## config.mk

```make
export PLATFORM = ihp-sg13g2
export DESIGN_NAME = uart_tx_sink_flat
export DESIGN_NICKNAME = d
export VERILOG_FILES = /design/src/rtl/uart_tx_sink_if.sv /design/src/rtl/uart_tx_sink.sv /design/src/flat_wrapper.sv
export SDC_FILE = /design/constraint.sdc
export NUM_CORES = 1
export LEC_CHECK = 0
export ABC_AREA = 1
export ABC_CLOCK_PERIOD_IN_PS = 1090
export BUFFER_PORTS_ARGS = -buffer_cell sg13g2_buf_2
export CAP_MARGIN = 20
export CELL_PAD_IN_SITES_DETAIL_PLACEMENT = 1
export CELL_PAD_IN_SITES_GLOBAL_PLACEMENT = 2
export CORE_MARGIN = 17
export CORE_UTILIZATION = 40
export DETAILED_ROUTE_END_ITERATION = 6
export GPL_TIMING_DRIVEN = 0
export MAX_ROUTING_LAYER = Metal4
export PLACE_DENSITY_LB_ADDON = 0.05
export SYNTH_ARGS = -nofsm -noshare
export SYNTH_HDL_FRONTEND = slang
export SYNTH_SLANG_ARGS = --single-unit
```

## constraint.sdc

```tcl
create_clock -name clk -period 1.09 [get_ports clk]
set_input_delay 0.0545 -clock clk [delete_from_list [all_inputs] [get_ports clk]]
set_output_delay 0.0545 -clock clk [all_outputs]
set_load 0.02 [all_outputs]
```

## src/rtl/uart_tx_sink_if.sv

```systemverilog
// Valid/ready byte-stream interface between the MMIO store path and the UART sink.
// The producer drives valid and data; the consumer answers with ready.
interface rv_if #(
   parameter int DW = 8
);
   logic          valid;
   logic          ready;
   logic [DW-1:0] data;

   modport TX (output valid, output data, input  ready);
   modport RX (input  valid, input  data, output ready);
endinterface

```

## src/rtl/uart_tx_sink.sv

```systemverilog
// Byte-stream sink: a small FIFO feeding an 8N1 UART serialiser, sent LSB first.
// uart_tx always comes straight from a flop and idles high.
module uart_tx_sink #(
   parameter  int CLKS_PER_BIT = 16,
   parameter  int FIFO_DEPTH   = 4,
   localparam int CW           = $clog2(FIFO_DEPTH + 1)
) (
   input  logic          clk,
   input  logic          rst_n,
   rv_if.RX              byte_in,
   output logic          uart_tx,
   output logic          busy,
   output logic [CW-1:0] fifo_cnt
);
   localparam int AW = $clog2(FIFO_DEPTH);
   localparam int BW = (CLKS_PER_BIT > 2) ? $clog2(CLKS_PER_BIT) : 1;

   typedef enum logic [1:0] {IDLE, START, DATA, STOP} state_t;

   state_t          state_reg, state_next;
   logic [7:0]      mem [FIFO_DEPTH];
   logic [AW-1:0]   wr_ptr_reg, rd_ptr_reg;
   logic [CW-1:0]   cnt_reg;
   logic [7:0]      shift_reg, shift_next;
   logic [BW-1:0]   baud_cnt_reg, baud_cnt_next;
   logic [2:0]      bit_cnt_reg, bit_cnt_next;
   logic            tx_reg, tx_next;
   logic            push, pop, fifo_empty, baud_done;

   // Ready comes only from the registered count, so a full FIFO refuses even while popping.
   assign byte_in.ready = (cnt_reg != CW'(FIFO_DEPTH));
   assign push          = byte_in.valid && byte_in.ready;
   assign fifo_empty    = (cnt_reg == '0);
   assign baud_done     = (baud_cnt_reg == BW'(CLKS_PER_BIT - 1));
   assign uart_tx       = tx_reg;
   assign busy          = (state_reg != IDLE) || (cnt_reg != '0);
   assign fifo_cnt      = cnt_reg;

   always_ff @(posedge clk) begin
      if (push) begin
         mem[wr_ptr_reg] <= byte_in.data;
      end
   end

   always_ff @(posedge clk or negedge rst_n) begin
      if (!rst_n) begin
         wr_ptr_reg <= '0;
         rd_ptr_reg <= '0;
         cnt_reg    <= '0;
      end else begin
         if (push) wr_ptr_reg <= wr_ptr_reg + 1'b1;
         if (pop)  rd_ptr_reg <= rd_ptr_reg + 1'b1;
         case ({push, pop})
            2'b10:   cnt_reg <= cnt_reg + 1'b1;
            2'b01:   cnt_reg <= cnt_reg - 1'b1;
            default: cnt_reg <= cnt_reg;
         endcase
      end
   end

   always_ff @(posedge clk or negedge rst_n) begin
      if (!rst_n) begin
         state_reg    <= IDLE;
         shift_reg    <= '0;
         baud_cnt_reg <= '0;
         bit_cnt_reg  <= '0;
         tx_reg       <= 1'b1;
      end else begin
         state_reg    <= state_next;
         shift_reg    <= shift_next;
         baud_cnt_reg <= baud_cnt_next;
         bit_cnt_reg  <= bit_cnt_next;
         tx_reg       <= tx_next;
      end
   end

   always_comb begin
      state_next = state_reg;
      case (state_reg)
         IDLE:    if (!fifo_empty) state_next = START;
         START:   if (baud_done) state_next = DATA;
         DATA:    if (baud_done && bit_cnt_reg == 3'd7) state_next = STOP;
         STOP:    if (baud_done) state_next = fifo_empty ? IDLE : START;
         default: state_next = IDLE;
      endcase
   end

   always_comb begin
      pop           = 1'b0;
      tx_next       = tx_reg;
      shift_next    = shift_reg;
      bit_cnt_next  = bit_cnt_reg;
      baud_cnt_next = baud_done ? '0 : baud_cnt_reg + 1'b1;
      case (state_reg)
         IDLE: begin
            baud_cnt_next = '0;
            bit_cnt_next  = '0;
            if (!fifo_empty) begin
               pop        = 1'b1;
               shift_next = mem[rd_ptr_reg];
               tx_next    = 1'b0;
            end
         end
         START: begin
            if (baud_done) begin
               tx_next      = shift_reg[0];
               bit_cnt_next = '0;
            end
         end
         DATA: begin
            if (baud_done) begin
               if (bit_cnt_reg == 3'd7) begin
                  tx_next = 1'b1;
               end else begin
                  shift_next   = {1'b0, shift_reg[7:1]};
                  tx_next      = shift_reg[1];
                  bit_cnt_next = bit_cnt_reg + 1'b1;
               end
            end
         end
         STOP: begin
            // Chain straight into the next start bit so queued bytes leave no idle gap.
            if (baud_done) begin
               bit_cnt_next = '0;
               if (!fifo_empty) begin
                  pop        = 1'b1;
                  shift_next = mem[rd_ptr_reg];
                  tx_next    = 1'b0;
               end
            end
         end
         default: begin
            tx_next = 1'b1;
         end
      endcase
   end
endmodule
```

## src/flat_wrapper.sv

```systemverilog
// flat-port wrapper written by rule: the top's interface ports become plain ports
module uart_tx_sink_flat 
#(
   parameter  int CLKS_PER_BIT = 16,
   parameter  int FIFO_DEPTH   = 4,
   localparam int CW           = $clog2(FIFO_DEPTH + 1)
)
  (clk, rst_n, uart_tx, busy, fifo_cnt, byte_in_valid, byte_in_data, byte_in_ready);
  rv_if byte_in_i ();
  input  logic clk;
  input  logic rst_n;
  output logic uart_tx;
  output logic busy;
  output logic [CW-1:0] fifo_cnt;
  input wire logic [$bits(byte_in_i.valid)-1:0] byte_in_valid;
  input wire logic [$bits(byte_in_i.data)-1:0] byte_in_data;
  output wire logic [$bits(byte_in_i.ready)-1:0] byte_in_ready;
  assign byte_in_i.valid = byte_in_valid;
  assign byte_in_i.data = byte_in_data;
  assign byte_in_ready = byte_in_i.ready;
  uart_tx_sink #(.CLKS_PER_BIT(CLKS_PER_BIT), .FIFO_DEPTH(FIFO_DEPTH)) u_core (.clk(clk), .rst_n(rst_n), .byte_in(byte_in_i), .uart_tx(uart_tx), .busy(busy), .fifo_cnt(fifo_cnt));
endmodule
```

== Word level (Yosys, flattened, before mapping) ==
Memory sizes are Yosys's and may differ from the RTL's.
Index checks and enable logic that the tools add are counted.
Operators by class
  shifts and indexed selects: 0
  muxes and demuxes: 29
  multipliers: 0
  add/sub/neg operators: 6
  eq/ne operators: 15
  divide/modulo/power cells: 0
  reduce and logical (&&, ||, !) cells: 14
  order comparisons: 0
  bitwise operators: 0
Operator list (count)
  2-to-1 mux 8 bit: 4
  one-hot mux 8 bit (3 select lines): 1
  2-to-1 mux 1 bit: 10
  inequality test 2 x 1 -> 1 bit (second input constant): 5
  2-to-1 mux 3 bit: 3
  one-hot mux 3 bit (3 select lines): 1
  2-to-1 mux 2 bit: 4
  2-to-1 mux 4 bit: 2
  one-hot mux 2 bit (4 select lines): 1
  AND reduction 4 bit: 2
  adder 3 x 1 -> 3 bit (second input constant): 2
  equality test 2 bit (second input constant): 3
  one-hot mux 3 bit (2 select lines): 1
  AND reduction 3 bit: 2
  nonzero test 3 bit: 2
  adder 2 x 1 -> 2 bit (second input constant): 2
  adder 4 x 1 -> 4 bit (second input constant): 1
  equality test 2 x 1 -> 1 bit (second input constant): 2
  equality test 4 bit (second input constant): 1
  inequality test 2 bit (second input constant): 2
  one-hot mux 1 bit (4 select lines): 1
  nonzero test 2 bit: 2
  equality test 3 bit (second input constant): 1
  logical NOT 3 bit: 1
  7 further kinds: 8
Word-level totals
  bits in read-only memories: 0
  bits in latches: 0
  flip-flop bits (word level): 25
  input bits: 11
  word-level logic and storage cells: 73
  memories: 1
  output and inout port bits: 6
  memory bits (writable): 32
Memories
  u_core.mem: depth 4, width 8, rd ports 1, clocked after Yosys merged registers in 0, write ports 1, line uart_tx_sink.sv:21  | logic [7:0] mem [FIFO_DEPTH];

== Depth between registers and ports, before layout ==
Gate-level depths: netlist of run 1.
  depth after elaboration: 6
  mapped depth: 9
  mapped depth without buffers: 8

== Least setup slack after synthesis of run 1 ==
No wires, ideal clock.
  path kind: reg-to-reg
  from: register u_core.cnt_reg[0] (netlist: u_core.fifo_cnt[0])
  to: memory u_core.mem[0][5]
  setup time: 0.127 ns
  arrival time: 0.971 ns
  required time: 0.963 ns
  stages on the path, launching flop included: 10
  period minus slack after synthesis: 1.098 ns
  path buffers: 2
  path slack: -0.008 ns
  cells stage by stage: dfrbpq_1 -> nor2_2 -> nand2_1 -> nand2_2 -> inv_1 -> nand3_1 -> buf_2 -> buf_4 -> nand2_1 -> o21ai_1
Between the ends
  longest elaborated chain between the ends: 4
Ends and longest elaborated chain
  start, declared: line uart_tx_sink.sv:23  | logic [CW-1:0] cnt_reg;
  start signal, assigned: line uart_tx_sink.sv:54  | 2'b10: cnt_reg <= cnt_reg + 1'b1;
  start signal, assigned: line uart_tx_sink.sv:55  | 2'b01: cnt_reg <= cnt_reg - 1'b1;
  start signal, assigned: line uart_tx_sink.sv:56  | default: cnt_reg <= cnt_reg;
  inequality test 3 bit: line uart_tx_sink.sv:31  | assign byte_in.ready = (cnt_reg != CW'(FIFO_DEPTH));
  named net byte_in_ready: line flat_wrapper.sv:17  | output wire logic [$bits(byte_in_i.ready)-1:0] byte_in_ready;
  logical AND 1 bit: line uart_tx_sink.sv:32  | assign push = byte_in.valid && byte_in.ready;
  2-to-1 mux 1 bit: line uart_tx_sink.sv:40  | if (push) begin
  2-to-1 mux 1 bit (implied by the code): line uart_tx_sink.sv:41  | mem[wr_ptr_reg] <= byte_in.data;
  end, declared: line uart_tx_sink.sv:21
The timed path passes the listed nets, and every way through them passes these cells.

== Worst setup path in the final report of run 1 ==
  from: register u_core.state_reg[0]
  to: register u_core.cnt_reg[2] (netlist: u_core.fifo_cnt[2])
Between the ends
  longest elaborated chain between the ends: 4
  elaborated cells between the ends (all ways): 7
  those cells by class: eq/ne (3); mux (2); reduce/logical (2)
Ends and longest elaborated chain
  start, declared: line uart_tx_sink.sv:20  | state_t state_reg, state_next;
  start signal, assigned: line uart_tx_sink.sv:69  | state_reg <= state_next;
  equality test 2 bit or logical NOT 2 bit (tied branches): line uart_tx_sink.sv:94  | case (state_reg)
  one-hot mux 1 bit (2 select lines) *: line uart_tx_sink.sv:94
  equality test 2 x 1 -> 1 bit or equality test 2 bit (tied branches): line uart_tx_sink.sv:53  | case ({push, pop})
  one-hot mux 3 bit (2 select lines) or nonzero test 2 bit (tied branches)
Mark *: on every way between the ends. The rest lies on a longest branch, timed or not.
A chain may end at the register's enable or synchronous reset.

==> results.md, run 1 <==
- Largest register FFs: 32
- Tapcells: 0
- GRT Resource Usage Total: 0.0973
- Post-route cell area: approximately 6500 um^2
- DR iter-0 viols: 106
- CTS root buf: buf_4
- Clock transition at path regs: 0.03 ns
- Commonest non-fill, non-tap cell in the layout: o21ai_1
- Row cnt: 28
- Die area: 21,000 um^2
- Port Buffers: 16
- Placed Area: 5420 um^2
- Setup-failing EPs final: 0
- CP Capture Type: register
- Total CTS buffers: 17
- Synth area leaders: dfrbpq_1, o21ai_1, nand2_1, a21oi_1, inv_1
- # IOs: 17
- Max-cap violations: 0
- Clock power share: 0.248
- Grt ovf: 0
- Switch share: 0.229
- Nets: roughly 450
- Drt wl/cell: 23.4 um
- DRC viols: 0
- Setup slack at placement: -0.418 ns
- CP arrival: 1.26 ns
- Synth Instances: just over 300
- Synth unique cells: 24
- Crit path cell chain: xor2_1 > nor2_2 > buf_2 > nand3_1 > buf_4 > a21oi_1 > a21oi_2
- Gp weighted congestion: 0.572
- Drt pass-1 iters: 4
- CP Max Fanout: 4
- Avg Cell Area, Syn: between 15 and 20 um^2
- Initial antenna violation count: 0
- Vias: 2,421
- Leak pwr: 321 nW
- Min-delay worst type: in -> async
- Startpoint Class: register
- CTS tree: done
- Worst-margin pin slew: around 0.24 ns
- First-pass GRT wire length: 16,200 um
- DR vias/cell: 5.48
- Synth area leader: dfrbpq_1
- Final cycle utilization of the critical path: 0.965
- Unrepaired setup endpoints after global routing: true
- Vias in the first global route: 2,594
- H-tree depth: 4
- Share of post-route cells with drive strength above 1: 0.206
- Crit-path slowest cell: dfrbpq_2
- Clock latency on the worst-skew pair: between 0.3 and 0.4 ns
- Fin. Hold Viols: 0
- P_int: between 5 and 6 mW
- Antenna-violating nets left: 0
- Largest net degree at the start of global routing: 17
- Top cell type's share of synthesized area: 0.567
- Failing checks: max-fanout violations
- Core Area: 11,700 um^2
- Max-fanout violation count: 1
- Yosys warnings: 1
- Sink Count: 57
- Most frequent cells in the layout: o21ai_1, dfrbpq_1, nand2_1, buf_1, inv_1
- Fmax: about 950 MHz
- CTS max path bufs: 2
- Seq pwr share: 0.554
- Max stage delay on crit path: 0.21 ns
- DP HPWL: between 7000 and 8000 um
- Seq/Total Area, Yosys: 0.567
- Final Max Tran Viols: 0
- Seq cells post-synth: 57
- Initial core utilization: 0.422
- Net load switching power: 1.62 mW
- Layout area overhead: 32.6%
- Total power per unit cell area: around 1100 nW/um^2
- Minimum clock period: 1.05 ns
- CP required: 1.30 ns
- Die H: between 100 and 150 um
- Die W: 145 um
- Final setup margin: 0.0382 ns
- Synth Cell Area: 4930 um^2
- Fin Clk Skew: 0.00239 ns
- Crit path kind: reg -> reg
- Final wirelength: between 10,000 and 15,000 um
- Logic gate share of total power: 0.197
- Max-slew headroom: 0.905
- Antenna diodes: 0
- Status: finished with violations
- Peak supply drop: 8350 uV
final timing paths:
check                                                    to                        startpoint  depth (start not counted)  slack, ns
max reg2reg                  u_core.fifo_cnt[2]$_DFFE_PN0P_   u_core.state_reg[0]$_DFFE_PN0P_                          7       0.04
min                         u_core.state_reg[0]$_DFFE_PN0P_                             rst_n                          2       0.08
max                          u_core.fifo_cnt[2]$_DFFE_PN0P_   u_core.state_reg[0]$_DFFE_PN0P_                          7       0.04
min reg2reg                u_core.baud_cnt_reg[0]$_DFF_PN0_  u_core.baud_cnt_reg[0]$_DFF_PN0_                          1       0.27
min in group clk           u_core.baud_cnt_reg[0]$_DFF_PN0_  u_core.baud_cnt_reg[0]$_DFF_PN0_                          1       0.27
max in group asynchronous   u_core.shift_reg[7]$_DFFE_PN0P_                             rst_n                          4       0.48
cells by family (layout without fill, tap and decap cells):
family / count (synthesis) / in the layout / synth area share
compound gates: 95 / 95 / 0.175
simple gates: 104 / 104 / 0.172
xor+xnor: 6 / 6 / 0.0177
other cells: 1 / 32 / 0.00147
flops: 57 / 57 / 0.567
buf+inv: 48 / 148 / 0.0674
critical path: cells and delay by family, from the launching register on:
kind	cells	cell delay, ns
compound gates	2	0.19
xor+xnor	1	0.13
buf+inv	2	0.21
flops	1	0.21
simple gates	2	0.20
power groups by stage:
| stage | Combinational (mW) | Sequential, mW | Clock [mW] |
|---|---|---|---|
| final | 1.39 | 3.91 | 1.75 |
| after floorplan | 0.733 | 3.91 | 0 |
| after global placement | 1.03 | 3.92 | 0 |
| after detailed placement | 1.09 | 3.93 | 0 |
| after global routing | 1.57 | 3.96 | 1.90 |
| after CTS | 1.22 | 3.91 | 1.79 |
metal layers:
layer,share of wire,wire (um),up-vias,GRT usage
Metal5,0,0,-,-
Metal4,0.020,207,0,0
Metal3,0.41,4220,41,0.105
Metal2,0.57,5890,1089,0.184
Metal1,-,-,1291,-
metrics by stage:
stage,power (mW),setup TNS (ns),cells,hold slack (ns),util
floorplan,4.64,0,342,0.152,-
global placement,4.95,-1.80,358,0.269,0.454
detailed placement,5.02,-9.29,374,0.279,0.464
CTS,6.93,0,419,0.0610,0.532
global route,7.42,-0.140,442,0.0544,0.559
finish,7.06,0,442,0.0753,0.559
layout make-up:
cell class	instances	area (um^2)
tie cells	32	232
repair buffers	80	884
clock buffers	17	392
inverters	36	209
plain buffers	8	122
flip-flops and latches	57	2810
multi-input cells	205	1850
clock inverters	7	38.1
fillers	800	5150
what timing repair did:
item                                    4_1_cts  5_1_grt
gates resized for setup                      34       26
endpoints found under the hold margin        33        0
pin swaps                                    10       17
hold buffers                                  9        0
endpoints found under the setup margin       47       37
setup buffers                                13       27
cells in the mapped netlist:
cell type	count
nand3_1	6
nand2b_1	2
buf_2	4
inv_1	34
a21oi_1	25
nor2b_2	2
nand2_2	8
nor2_2	3
nor3_1	7
buf_4	2
xor2_1	2
dfrbpq_1	57
or3_1	1
inv_4	2
a22oi_1	1
o21ai_1	69
nor2b_1	1
nand3b_1	1
nand2_1	50
buf_8	1
xnor2_1	4
buf_1	5
nor2_1	23
tiehi	1
Note: power is estimated with default switching activity, not from simulation.
==> run 2, diff against run 1 <==
- ABC_CLOCK_PERIOD_IN_PS: 1090 -> 900
- CORE_UTILIZATION: 40 -> 36
- SKIP_CTS_REPAIR_TIMING: unset -> 1
- clock period: 1.09 -> 0.9 ns (I/O delays scaled with it)
==> run 2 against run 1 <==
Net effect:
- the flow finishes with violations (max-fanout violations, negative setup slack)
- count of clock-buffer cells in the layout rose by 8
- design area up 3.0%
- fmax down 5.3%
- core utilization decreased by 5.0 points
- die area up 8.5%
- critical path depth is 2 higher
- power rose by 23%
- via count is 2.6% higher
- sequential power grew 22%
- sequential share of layout area shrank 1.3 points
- clock skew is 0.00071 ns higher
- cell count up 5.4%
- critical endpoint is now u_core.fifo_cnt[1]$_DFFE_PN0P_
==> results.md, run 2 (synthesis gave the netlist of run 1 again) <==
- Status: finished with violations
- Minimum clock period: 1.11 ns (+0.0590 ns)
- Fin. Hold Viols: 0 (unchanged)
- Final Max Tran Viols: 0 (unchanged)
- CP arrival: 1.31 ns (+0.05 ns)
- Largest register FFs: 32 (unchanged)
- CTS tree: done
- Tapcells: 0 (unchanged)
- CTS root buf: buf_4
- Leak pwr: 406 nW (+26%)
- Clock power share: 0.261 (+0.013)
- Most used cell, CP: nand2_2
- Logic gate share of total power: 0.190 (-0.007)
- GRT Resource Usage Total: 0.0891 (-0.00824)
- Die area: 22,800 um^2 (+8.5%)
- Vias: 2,484 (+2.6%)
- Final wirelength: 10,900 um (+5.3%)
- Crit path kind: reg -> reg
- Row cnt: 30 (+7.1%)
- Drt wl/cell: 23.3 um (about the same)
- Max stage delay on crit path: 0.19 ns (-0.02 ns)
- # IOs: 17 (unchanged)
- Nets: 464 (+3.6%)
- Commonest non-fill, non-tap cell in the layout: o21ai_1
- Net load switching power: 2.01 mW (+24%)
- Fmax: 900 MHz (-5.3%)
- Min-delay worst type: in -> reg
- Post-Place Cells: 375 (+0.27%)
- H-tree depth: 4 (unchanged)
- Final Util: 0.509 (-0.0504)
- CP Capture Type: register
- Largest net degree at the start of global routing: 17 (unchanged)
- Final cycle utilization of the critical path: 1.23 (+0.269)
- Total CTS buffers: 17 (unchanged)
- Max-cap violations: 0 (unchanged)
- Antenna-violating nets left: 0 (unchanged)
- Die H: 151 um (+4.1%)
- Most frequent cells in the layout: o21ai_1, buf_1, dfrbpq_1, nand2_1, inv_1
- Switch share: 0.232 (+0.00269)
- Unrepaired setup endpoints after global routing: true
- Peak supply drop: 31,000 uV (+270%)
- Drt pass-1 iters: 4 (unchanged)
- CP required: 1.10 ns (-0.20 ns)
- Setup-failing EPs final: 49 (+49)
- Gp weighted congestion: 0.560 (-2.1%)
- Antenna diodes: 0 (unchanged)
- First-pass GRT wire length: 15,800 um (-2.4%)
- Layout area overhead: 36.6%
- DP HPWL: 7240 um (+2.7%)
- Overall power: 8.68 mW (+23%)
- Grt ovf: 0 (unchanged)
- Startpoint Class: register
- Share of post-route cells with drive strength above 1: 0.225 (+0.0194)
- Placed Area: 5510 um^2 (+1.6%)
- P_int: 6.67 mW (+23%)
- Core Area: 13,200 um^2 (+13%)
- Fill count: 919 (+15%)
- Post-route cell area: 6730 um^2 (+3.0%)
- Clock transition at path regs: 0.03 ns (about the same)
- Fin Clk Skew: 0.00310 ns (+0.000708 ns)
- Clock latency on the worst-skew pair: 0.33 ns (about the same)
- Crit path cell chain: nand2_2 > nor2b_2 > nand2_2 > nand2_2 > buf_8 > nand3_1 > nor2_1 > a21oi_2 > o21ai_1
- Total power per unit cell area: 1290 nW/um^2 (+19%)
- DR iter-0 viols: 101 (-4.7%)
- Initial antenna violation count: 0 (unchanged)
- CP Max Fanout: 8 (+4)
- CTS max path bufs: 2 (unchanged)
- Die W: 151 um (+4.1%)
- Max-slew headroom: 0.901 (-0.00446)
- DR vias/cell: 5.33 (-2.7%)
- Initial core utilization: 0.373 (-0.0492)
- Port Buffers: 16 (unchanged)
- Finished Layout Cells: 466 (+5.4%)
- Final setup margin: -0.211 ns (-0.249 ns)
- Sink Count: 57 (unchanged)
- Max-fanout violation count: 1 (unchanged)
- DRC viols: 0 (unchanged)
- Failing checks: max-fanout violations, negative setup slack
- Crit-path slowest cell: dfrbpq_2
- Vias in the first global route: 2,431 (-6.3%)
- Seq pwr share: 0.548 (-0.006)
- Worst-margin pin slew: 0.248 ns (+0.0112 ns)
==> run 2: cell count changes in the layout (fill, tap and decap cells not counted), sizes merged <==
cell,previous run,this run
dlygate4sd3,9,8
buf,96,121
==> run 2: metal layers <==
layer   up-vias  global-route usage  wire length (um)
Metal5        -                   -                 0
Metal4        0            0.000406                54
Metal3       16              0.0944              4270
Metal2     1140               0.171              6550
Metal1     1328                   -                 -
==> run 2: area by class of cell <==
| cell class | instances | area (um^2) | share of cell area |
|---|---|---|---|
| clock buffer | 25 | 450 | 0.0668 |
| sequential | 57 | 2810 | 0.417 |
| timing repair buffer | 94 | 936 | 0.139 |
| buffer | 10 | 156 | 0.0232 |
| clock inverter | 7 | 38.1 | 0.00566 |
| inverter | 36 | 220 | 0.0326 |
| tie | 32 | 232 | 0.0345 |
| multi-input combinational | 205 | 1890 | 0.281 |
==> run 2: worst paths after layout <==
check                           depth (start not counted)                           endpoint                             start  slack (ns)
worst max-delay path                                    9     u_core.fifo_cnt[1]$_DFFE_PN0P_  u_core.baud_cnt_reg[1]$_DFF_PN0_       -0.21
worst min-delay path                                    4   u_core.wr_ptr_reg[0]$_DFFE_PN0P_                     byte_in_valid        0.03
worst max register to register                          9     u_core.fifo_cnt[1]$_DFFE_PN0P_  u_core.baud_cnt_reg[1]$_DFF_PN0_       -0.21
worst min register to register                          2         u_core.mem[2][4]$_DFFE_PP_        u_core.mem[2][4]$_DFFE_PP_        0.29
max in group asynchronous                               3  u_core.bit_cnt_reg[1]$_DFFE_PN0P_                             rst_n        0.57
min in group asynchronous                               3         u_core.uart_tx$_DFFE_PN1P_                             rst_n        0.18
==> run 2: critical path: cells and delay by family (launching register included) <==
family                 cells  cell delay (ns)
AO/OA/AOI/OAI              2             0.09
buffers and inverters      1             0.09
flip-flops                 1             0.19
AND/OR/NAND/NOR            6             0.62
==> run 2: power groups by stage <==
stage	clock (mW)	sequential, mW	combinational, mW
6_report	2.27	4.76	1.65
5_1_grt	2.44	4.82	1.86
4_1_cts	2.32	4.76	1.39
3_5_place_dp	0	4.78	1.38
3_3_place_gp	0	4.78	1.31
2_1_floorplan	0	4.76	0.942
==> run 2: through the flow <==
stage               setup TNS [ns]  hold WS [ns]  worst slack [ns]
global route                -10.56        0.0126            -0.310
floorplan                    -1.86         0.142           -0.0606
global placement             -7.24         0.258            -0.234
finish                       -6.23        0.0290            -0.211
CTS                         -17.27       -0.0643            -0.510
detailed placement          -16.56         0.263            -0.492
==> run 3, diff against run 2 <==
- ABC_CLOCK_PERIOD_IN_PS: 900 -> 1400
- CORE_UTILIZATION: 36 -> 43
- GPL_TIMING_DRIVEN: 0 -> unset
- SKIP_CTS_REPAIR_TIMING: 1 -> unset
- clock period: 0.9 -> 1.4 ns (I/O delays scaled with it)
==> run 3 against run 2 <==
Net effect:
- sequential share of layout area grew 5.1 points
- die area fell by 13%
- via count decreased by 11%
- global-route usage is 0.076 points higher
- clock skew up 0.00068 ns
- critical endpoint is now u_core.mem[2][4]$_DFFE_PP_
- the flow finishes with violations (max-fanout violations)
- worst hold slack gained 0.26 ns
- design area shrank 11%
- worst setup slack better by 0.45 ns
- register-to-register slack improved by 0.45 ns
- core utilization is 3.9 points higher
- sequential cell count is the same
- highest routed layer unchanged
- critical path type unchanged
==> results.md, run 3 (synthesis gave the netlist of run 1 again) <==
- Status: finished with violations
- Failing checks: max-fanout violations
- Routed length on Metal3: 3590 um (-16%)
- Crit path kind: reg -> reg
- Unrepaired setup endpoints after global routing: false
- # IOs: 17 (unchanged)
- Wl on Metal2: 4890 um (-25%)
- H-tree depth: 4 (unchanged)
- CP required: 1.60 ns (+0.50 ns)
- CP arrival: 1.36 ns (+0.05 ns)
- Fmax: 861 MHz (-4.4%)
- DP HPWL: 6250 um (-14%)
- Startpoint Class: register
- Vias: 2,206 (-11%)
- Max stage delay on crit path: 0.22 ns (+0.03 ns)
- Clock power share: 0.259 (-0.002)
- Bufs and invs on worst path: 3 (+2)
- Antenna-violating nets left: 0 (unchanged)
- Sink Count: 57 (unchanged)
- Initial antenna violation count: 0 (unchanged)
- Logic gate share of total power: 0.156 (-0.034)
- GRT Resource Usage Total: 0.0899 (+0.000762)
- Grt ovf: 0 (unchanged)
- Net load switching power: 1.14 mW (-43%)
- Max-slew headroom: 0.900 (about the same)
- Port Buffers: 16 (unchanged)
- Die area: 19,900 um^2 (-13%)
- Final Max Tran Viols: 0 (unchanged)
- DR iter-0 viols: 107 (+5.9%)
- Layout area overhead: 21.0%
- Max-cap violations: 0 (unchanged)
- First-pass GRT wire length: 14,400 um (-8.8%)
- Switch share: 0.219 (-0.0129)
- Clock transition at path regs: 0.03 ns (about the same)
- CTS max path bufs: 2 (unchanged)
- Vias in the first global route: 2,493 (+2.6%)
- Most used cell, CP: nand2_1
- Setup slack at placement: 0.0959 ns (+0.588 ns)
- Share of post-route cells with drive strength above 1: 0.132 (-0.0938)
- CTS tree: done
- Setup-failing EPs final: 0 (-100%)
- Max Used Layer: Metal4
- Initial core utilization: 0.453 (+0.0806)
- Fin. Hold Viols: 0 (unchanged)
- Crit path cell chain: nor2_2 > nand2_1 > nand2_2 > inv_1 > nand3_1 > buf_2 > buf_1 > nand2_1 > o21ai_1
- Most frequent cells in the layout: o21ai_1, dfrbpq_1, nand2_1, inv_1, tiehi
- Commonest non-fill, non-tap cell in the layout: o21ai_1
- Seq pwr share: 0.585 (+0.037)
- Largest register FFs: 32 (unchanged)
- DRC viols: 0 (unchanged)
- Gp weighted congestion: 0.559 (-0.20%)
- Final TNS setup: 0 ns (+6.23 ns)
- Delay-heaviest family, CP: buffers and inverters
- CP Capture Type: register
- Largest net degree at the start of global routing: 17 (unchanged)
- Peak supply drop: 18,000 uV (-42%)
- Worst-margin pin slew: 0.251 ns (+0.00213 ns)
- Final Util: 0.548 (+0.0395)
- Antenna diodes: 0 (unchanged)
- Hold WS: 0.285 ns (+0.256 ns)
- Final setup margin: 0.238 ns (+0.449 ns)
- Overall power: 5.21 mW (-40%)
- Min-delay worst type: reg -> reg
- Fill count: 746 (-19%)
- Final wirelength: 8490 um (-22%)
- Total CTS buffers: 17 (unchanged)
- DR vias/cell: 5.47 (+2.7%)
- Max-fanout violation count: 1 (unchanged)
- Final cycle utilization of the critical path: 0.830 (-0.404)
- Wire length on Metal4: 13 um (-76%)
- Core Area: 10,900 um^2 (-18%)
- Nets: 409 (-12%)
- Drt pass-1 iters: 4 (unchanged)
- Leak pwr: 303 nW (-25%)
- CTS root buf: buf_4
- Total power per unit cell area: 873 nW/um^2 (-32%)
- Clock latency on the worst-skew pair: 0.33 ns (about the same)
- Minimum clock period: 1.16 ns (+0.0509 ns)
- CP Max Fanout: 8 (unchanged)
- Crit-path slowest cell: dfrbpq_1
- P_int: 4.07 mW (-39%)
- Drt wl/cell: 21.1 um (-9.7%)
- Fin Clk Skew: 0.00378 ns (+0.000682 ns)
- Die W: 141 um (-6.6%)
- Row cnt: 27 (-10%)
- Tapcells: 0 (unchanged)
- Die H: 141 um (-6.6%)
## run 3: final timing paths
path / from / slack [ns] / endpoint / cells after the start
min reg2reg: u_core.shift_reg[1]$_DFFE_PN0P_ / 0.29 / u_core.shift_reg[1]$_DFFE_PN0P_ / 2
max: u_core.fifo_cnt[0]$_DFFE_PN0P_ / 0.24 / u_core.mem[2][4]$_DFFE_PP_ / 9
max in group asynchronous: rst_n / 0.73 / u_core.uart_tx$_DFFE_PN1P_ / 3
min in group asynchronous: rst_n / 0.36 / u_core.state_reg[1]$_DFFE_PN0P_ / 2
min: u_core.shift_reg[1]$_DFFE_PN0P_ / 0.29 / u_core.shift_reg[1]$_DFFE_PN0P_ / 2
max reg2reg: u_core.fifo_cnt[0]$_DFFE_PN0P_ / 0.24 / u_core.mem[2][4]$_DFFE_PP_ / 9
## run 3: layout make-up
type	instances	area, um^2	area share
clock buffers	17	392	0.0657
inverters	36	207	0.0347
clock inverters	7	38.1	0.00639
repair buffers	49	503	0.0843
tie cells	32	232	0.0389
flip-flops and latches	57	2790	0.468
multi-input cells	205	1800	0.302
## run 3: power groups by stage
stage | logic (mW) | registers (mW) | clock network, mW
finish | 0.810 | 3.05 | 1.35
CTS | 0.818 | 3.05 | 1.38
detailed placement | 0.797 | 3.07 | 0
global placement | 0.772 | 3.06 | 0
floorplan | 0.568 | 3.04 | 0
global route | 0.940 | 3.09 | 1.47
## run 3: per-stage QoR
| stage | std cells | cell area [um^2] |
|---|---|---|
| after detailed placement | 368 | 5340 |
| after global routing | 403 | 5960 |
| final | 403 | 5960 |
| after global placement | 368 | 5340 |
| after CTS | 402 | 5940 |
| after floorplan | 342 | 5150 |
## run 3: worst register-to-register path, stage delays in order, from the launching register on
cell      delay, ns
dfrbpq_1       0.22
nor2_2         0.09
nand2_1        0.08
nand2_2        0.08
inv_1          0.08
nand3_1        0.05
buf_2          0.13
buf_1          0.18
nand2_1        0.08
o21ai_1        0.04
## run 3: routing by layer
metal | track usage | vias up
Metal3 | 0.100 | 4
Metal1 | - | 1211
Metal2 | 0.166 | 991
Metal5 | - | -
Metal4 | 0 | 0
## run 3: repair_timing
item                                    4_1_cts  5_1_grt
resized for setup                             0        1
setup buffers                                 0        1
hold buffers                                 10        0
endpoints found under the setup margin        0        3
endpoints found under the hold margin        35        0
